[src/rtl/tl_core_initiator.sv]
// Per-core TileLink-style A/D initiator: one outstanding request, timeout, stale-response discard.
// Optional statistics counters are enabled by defining TL_INIT_STATS_EN.
module tl_core_initiator #(
    parameter logic [3:0] CORE_ID = 4'd0,
    parameter int         TIMEOUT = 1024,
    parameter int         CNT_W   = 16
) (
    input  logic        clk,
    input  logic        rst_n,
    input  logic        cmd_valid,
    output logic        cmd_ready,
    input  logic [2:0]  cmd_opcode,
    input  logic [2:0]  cmd_param,
    input  logic [31:0] cmd_addr,
    input  logic [31:0] cmd_wdata,
    output logic [75:0] req,
    input  logic        ack,
    input  logic [72:0] c_resp,
    output logic        d_ready,
    output logic        rsp_valid,
    input  logic        rsp_ready,
    output logic [31:0] rsp_data,
    output logic [2:0]  rsp_err,
    output logic        rsp_timeout,
    output logic        busy,
    output logic [15:0] stat_issued,
    output logic [15:0] stat_done,
    output logic [15:0] stat_tmo
);
    typedef struct packed {
        logic [2:0]  opcode;
        logic [2:0]  param;
        logic [31:0] address;
        logic [31:0] data;
        logic [3:0]  source;
        logic        valid;
        logic        ready;
    } tl_a_t;

    typedef struct packed {
        logic [2:0]  opcode;
        logic [31:0] address;
        logic [31:0] data;
        logic [3:0]  source;
        logic        valid;
        logic        ready;
    } tl_d_t;

    typedef enum logic [1:0] {IDLE, REQ, WAIT, RESP} state_t;

    localparam logic [CNT_W-1:0] TMO_LAST = CNT_W'(TIMEOUT - 1);

    state_t           state_q;
    tl_a_t            req_q;
    tl_d_t            d;
    logic [CNT_W-1:0] cnt_q;
    logic             stale_q;
    logic             rsp_valid_q, rsp_timeout_q;
    logic [31:0]      rsp_data_q;
    logic [2:0]       rsp_err_q;

    logic             match, tmo_hit, a_xfer, done_ev, tmo_ev;
    logic [CNT_W-1:0] cnt_inc;
    logic             unused_d;

    assign d        = c_resp;
    assign unused_d = ^{d.address, d.ready};
    assign match    = d.valid && (d.source == CORE_ID);
    // >= so a timeout deferred by a discarded stale match still fires next cycle
    assign tmo_hit  = (cnt_q >= TMO_LAST);
    assign cnt_inc  = (&cnt_q) ? cnt_q : cnt_q + CNT_W'(1);
    assign a_xfer   = (state_q == REQ) && req_q.valid && ack;
    assign done_ev  = (state_q == WAIT) && match && !stale_q;
    assign tmo_ev   = ((state_q == REQ) && !a_xfer && tmo_hit) ||
                      ((state_q == WAIT) && !match && tmo_hit);

    assign cmd_ready   = (state_q == IDLE);
    assign d_ready     = (state_q == IDLE) || (state_q == REQ) ||
                         (state_q == WAIT) || (state_q == RESP);
    assign busy        = (state_q != IDLE);
    assign req         = req_q;
    assign rsp_valid   = rsp_valid_q;
    assign rsp_data    = rsp_data_q;
    assign rsp_err     = rsp_err_q;
    assign rsp_timeout = rsp_timeout_q;

    always_ff @(posedge clk or negedge rst_n) begin
        if (!rst_n) begin
            state_q       <= IDLE;
            req_q         <= '0;
            req_q.source  <= CORE_ID;
            cnt_q         <= '0;
            stale_q       <= 1'b0;
            rsp_valid_q   <= 1'b0;
            rsp_timeout_q <= 1'b0;
            rsp_data_q    <= '0;
            rsp_err_q     <= '0;
        end else begin
            if (match && stale_q && state_q != WAIT)
                stale_q <= 1'b0;
            case (state_q)
                IDLE: if (cmd_valid) begin
                    req_q.opcode  <= cmd_opcode;
                    req_q.param   <= cmd_param;
                    req_q.address <= cmd_addr;
                    req_q.data    <= cmd_wdata;
                    req_q.valid   <= 1'b1;
                    req_q.ready   <= 1'b1;
                    cnt_q         <= '0;
                    state_q       <= REQ;
                end
                REQ: begin
                    cnt_q <= cnt_inc;
                    if (a_xfer || tmo_ev) begin
                        req_q.valid <= 1'b0;
                        req_q.ready <= 1'b0;
                    end
                    if (a_xfer) begin
                        state_q <= WAIT;
                    end else if (tmo_ev) begin
                        rsp_valid_q   <= 1'b1;
                        rsp_timeout_q <= 1'b1;
                        rsp_err_q     <= 3'b111;
                        state_q       <= RESP;
                    end
                end
                WAIT: begin
                    cnt_q <= cnt_inc;
                    if (match && stale_q) begin
                        stale_q <= 1'b0;
                    end else if (done_ev) begin
                        rsp_valid_q   <= 1'b1;
                        rsp_timeout_q <= 1'b0;
                        rsp_data_q    <= d.data;
                        rsp_err_q     <= d.opcode;
                        state_q       <= RESP;
                    end else if (tmo_ev) begin
                        rsp_valid_q   <= 1'b1;
                        rsp_timeout_q <= 1'b1;
                        rsp_err_q     <= 3'b111;
                        stale_q       <= 1'b1;
                        state_q       <= RESP;
                    end
                end
                RESP: if (rsp_ready) begin
                    rsp_valid_q <= 1'b0;
                    state_q     <= IDLE;
                end
                default: state_q <= IDLE;
            endcase
        end
    end

`ifdef TL_INIT_STATS_EN
    logic [15:0] iss_q, done_q, tmo_q;

    always_ff @(posedge clk or negedge rst_n) begin
        if (!rst_n) begin
            iss_q  <= '0;
            done_q <= '0;
            tmo_q  <= '0;
        end else begin
            if (a_xfer && !(&iss_q))   iss_q  <= iss_q + 16'd1;
            if (done_ev && !(&done_q)) done_q <= done_q + 16'd1;
            if (tmo_ev && !(&tmo_q))   tmo_q  <= tmo_q + 16'd1;
        end
    end

    assign stat_issued = iss_q;
    assign stat_done   = done_q;
    assign stat_tmo    = tmo_q;
`else
    assign stat_issued = '0;
    assign stat_done   = '0;
    assign stat_tmo    = '0;
`endif
endmodule

[config.mk]
export PLATFORM = ihp-sg13g2
export DESIGN_NAME = tl_core_initiator
export DESIGN_NICKNAME = d
export VERILOG_FILES = /design/src/rtl/tl_core_initiator.sv
export SDC_FILE = /design/constraint.sdc
export NUM_CORES = 1
export LEC_CHECK = 0
export BUFFER_PORTS_ARGS = -buffer_cell sg13g2_buf_2
export CORE_MARGIN = 35
export CORE_UTILIZATION = 47
export DETAILED_ROUTE_END_ITERATION = 7
export PLACE_DENSITY = 0.86
export REMOVE_ABC_BUFFERS = 1
export SLEW_MARGIN = 15
export SYNTH_ARGS = -nofsm -noshare
export SYNTH_HDL_FRONTEND = slang
export SYNTH_SLANG_ARGS = --single-unit
[constraint.sdc]
create_clock -name clk -period 1.8 [get_ports clk]
set_clock_uncertainty 0.15 [all_clocks]
set_input_delay 0.36 -clock clk [delete_from_list [all_inputs] [get_ports clk]]
set_output_delay 0.36 -clock clk [all_outputs]
set_load 0.02 [all_outputs]
==> metrics.md <==
| Metric | Value |
|---|---|
| Routed Antenna Nets | `0` |
| RSZ-0062 raised after global routing | `false` |
| Nets | `between 900 and 1k` |
| Max incr delay on CP | `~230 ps` |
| Max IR drop VDD | `approximately 5800 uV` |
| Vias in the first global route | `about 4.8k` |
| Synth warn | `1` |
| TAP cells | `0` |
| Slowest CP cell | `dfrbpq_1` |
| Worst Hold Class | `input port to flop` |
| Crit path cell chain | `nor2_1 > buf_1 > inv_1 > buf_2` |
| Ports | `roughly 310` |
| Worst EP required | `1290 ps` |
| Hold Buf Count CTS | `1` |
| Deepest clock path buffer count | `3` |
| Worst-path maximum fanout | `8` |
| Critical setup path kind | `flop to primary output` |
| Worst Reg2Reg Path Length in Cells | `5` |
| Row cnt | `38` |
| Root buf cell | `buf_8` |
| Total GRT Usage | `just over 8%` |
| Starting Density | `between 40% and 50%` |
| Metal3 WL | `15100 um` |
| CTS tree | `done` |
| Worst setup margin | `207 ps` |
| Worst-path clk slew | `20 ps` |
| Hold Path End | `rsp_data[15]` |
| Die area | `47700 um^2` |
| Unique masters post-synth | `29` |
| WL/cell | `between 30 and 40 um` |
| Max_cap viols | `0` |
| Cell count after synthesis | `about 480` |
| Hold-critical path depth | `2` |
| Pwr Density | `~900 nW/um^2` |
| Register area share after synthesis | `60.1%` |
| Reg-to-reg setup timing slack | `approximately 210 ps` |
| Max-fanout violation count | `1` |
| Largest area contributor in the netlist | `dfrbpq_1` |
| Post-CTS Resized | `0` |
| Count of final setup violators | `0` |
| DP Worst Slack | `104 ps` |
| Top_reg_cell synth | `dfrbpq_1` |
| Fill count | `approximately 940` |
| Setup TNS | `0 ps` |
| Crit end category | `primary output` |
| H-Tree Depth | `5` |
| Post-CTS setup buffers | `0` |
| Share of cells above drive strength 1 | `36.8%` |
| Vias/cell | `5.84` |
| Worst hold slack | `around 37 ps` |
| Dominant cells by area after synthesis | `dfrbpq_1, mux2_1, buf_1` |
| Skew-Pair Late Insertion Delay | `~360 ps` |
| Final Critical Period | `1590 ps` |
| Total wire length | `approximately 31000 um` |
| First drt pass iteration count | `4` |
| Crit share post-route | `88.5%` |
| Design Power | `around 12 mW` |
| Initial antenna violation count | `0` |
| WP buf/inv | `3` |
| Hold path start | `c_resp[21]` |
| # DRC | `0` |
| Max-slew headroom | `roughly nine tenths` |
| Reg-to-reg critical path startpoint | `cnt_q[8]` |
| Sink Count | `127` |
| Layout area overhead | `36.1%` |
| Fin. max-slew vios | `0` |
| Worst Setup Start Kind | `flop` |
| Arrival time worst endpoint | `about 1100 ps` |
| Static Leak | `579 nW` |
| Die Y | `approximately 220 um` |
| DPL Wire Length | `approximately 25000 um` |
| Routed vias | `4586` |
| Status | `finished with violations` |
| Die width | `roughly 220 um` |
| Worst-Margin Slew | `296 ps` |
| Yosys reg bits | `127` |
| Mean area per synthesized cell | `between 20 and 25 um^2` |
| # diodes | `0` |
| Cts bufs inserted | `between 40 and 50` |
| Final GP Congestion | `~0.63` |
| Largest net degree at the start of global routing | `17` |
| Share of Yosys cell area claimed by the top area cell type | `approximately three fifths` |
| Core ar. | `21300 um^2` |
| Total grt overflow | `0` |
| Port Buffers | `225` |
| Iter 0 DRT Violations | `between 200 and 250` |
| Fin. Hold Viols | `0` |
| Violated checks | `max-fanout violations` |
| Reg2reg end | `cnt_q[4]` |
| Metal2 Wirelength | `15300 um` |
| Fmax | `about 630 MHz` |
| CP delay by family, top | `buffers and inverters` |
| Metal4 wire len | `a little over 600 um` |
| First-pass GRT wire length | `between 40000 and 50000 um` |
| Synthesized area | `just over 10000 um^2` |
==> worst max-delay path by stage <==
stage	start	to	cells after the start
finish	state_q[0]	busy	4
global route	state_q[0]	busy	4
CTS	state_q[0]	busy	4
detailed placement	c_resp[4]	rsp_data[5]	7
global placement	c_resp[4]	rsp_data[15]	7
floorplan	state_q[1]	req[10]	3
==> routing by layer <==
metal / vias up / global-route usage (%) / part of all wire [%]
Metal3: 113 / 14.5 / 49
Metal2: 2178 / 18.0 / 49
Metal4: 4 / 0.0179 / 2.0
Metal5: - / 0 / 0.055
Metal1: 2291 / - / -
==> cells in the mapped netlist (7+ instances only) <==
cell / count
a21oi_1: 15
a221oi_1: 7
a22oi_1: 13
buf_1: 72
buf_8: 8
dfrbpq_1: 127
inv_1: 16
mux2_1: 102
nand2_1: 17
nand3_1: 7
nor2_1: 18
o21ai_1: 18
==> power by group <==
group	total [mW]	switching [mW]	internal (mW)
Sequential	5.65	0.404	5.24
Combinational	3.07	1.70	1.37
Clock	3.70	1.07	2.63
Total	12.4	3.17	9.25
==> state kept, by name (all words and copies together) (netlist names) <==
signal / cells
rsp_data: 32
req: 71
rsp_valid: 1
rsp_timeout: 1
state_q: 2
cnt_q: 16
rsp_err: 3
stale_q: 1
==> cells by family (layout without fill, tap and decap cells) <==
family | Yosys count | after routing | share of synthesized area (%)
AO/OA/AOI/OAI | 59 | 59 | 5.97
buffers and inverters | 100 | 357 | 8.16
flip-flops | 127 | 127 | 60.1
multiplexers | 102 | 102 | 17.9
other | 2 | 53 | 0.140
AND/OR/NAND/NOR | 87 | 87 | 7.81
==> area by class of cell <==
type	count	area [um^2]	area share, %
Timing Repair Buffer	291	2620	18.6
Tie cell	53	385	2.73
Sequential cell	127	6220	44.1
Multi-Input combinational cell	248	3280	23.3
Inverter	16	87.1	0.618
Clock buffer	49	1500	10.7
Clock inverter	1	5.44	0.0386
==> cells in the final DEF, fill, tap and decap left out <==
cell | Yosys | routed
and3_1 | 4 | 4
tiehi | 1 | 1
and4_1 | 2 | 2
or4_1 | 3 | 3
buf_8 | 8 | 34
dfrbpq_1 | 127 | 127
nor4_1 | 2 | 2
a21oi_1 | 15 | 15
nor4_2 | 1 | 1
inv_1 | 16 | 17
a221oi_1 | 7 | 7
a22oi_1 | 13 | 13
nand2_1 | 17 | 17
or2_1 | 6 | 6
nand3_1 | 7 | 7
nor3_2 | 2 | 2
nand2b_1 | 3 | 3
nand4_1 | 6 | 6
tielo | 1 | 52
and2_1 | 5 | 5
mux2_1 | 102 | 102
o21ai_1 | 18 | 18
nor3_1 | 6 | 6
buf_1 | 72 | 47
a21o_1 | 6 | 6
buf_16 | 0 | 16
nor2b_1 | 5 | 5
buf_2 | 2 | 236
nor2_1 | 18 | 18
dlygate4sd3_1 | 0 | 7
==> through the flow <==
step	utilization (%)	instance area, um^2	std cells
6_report	66.2	14100	785
5_1_grt	66.2	14100	785
4_1_cts	65.7	14000	779
3_5_place_dp	58.6	12500	728
3_3_place_gp	58.5	12500	726
2_1_floorplan	-	9970	444
(Power assumes the default switching activity.)
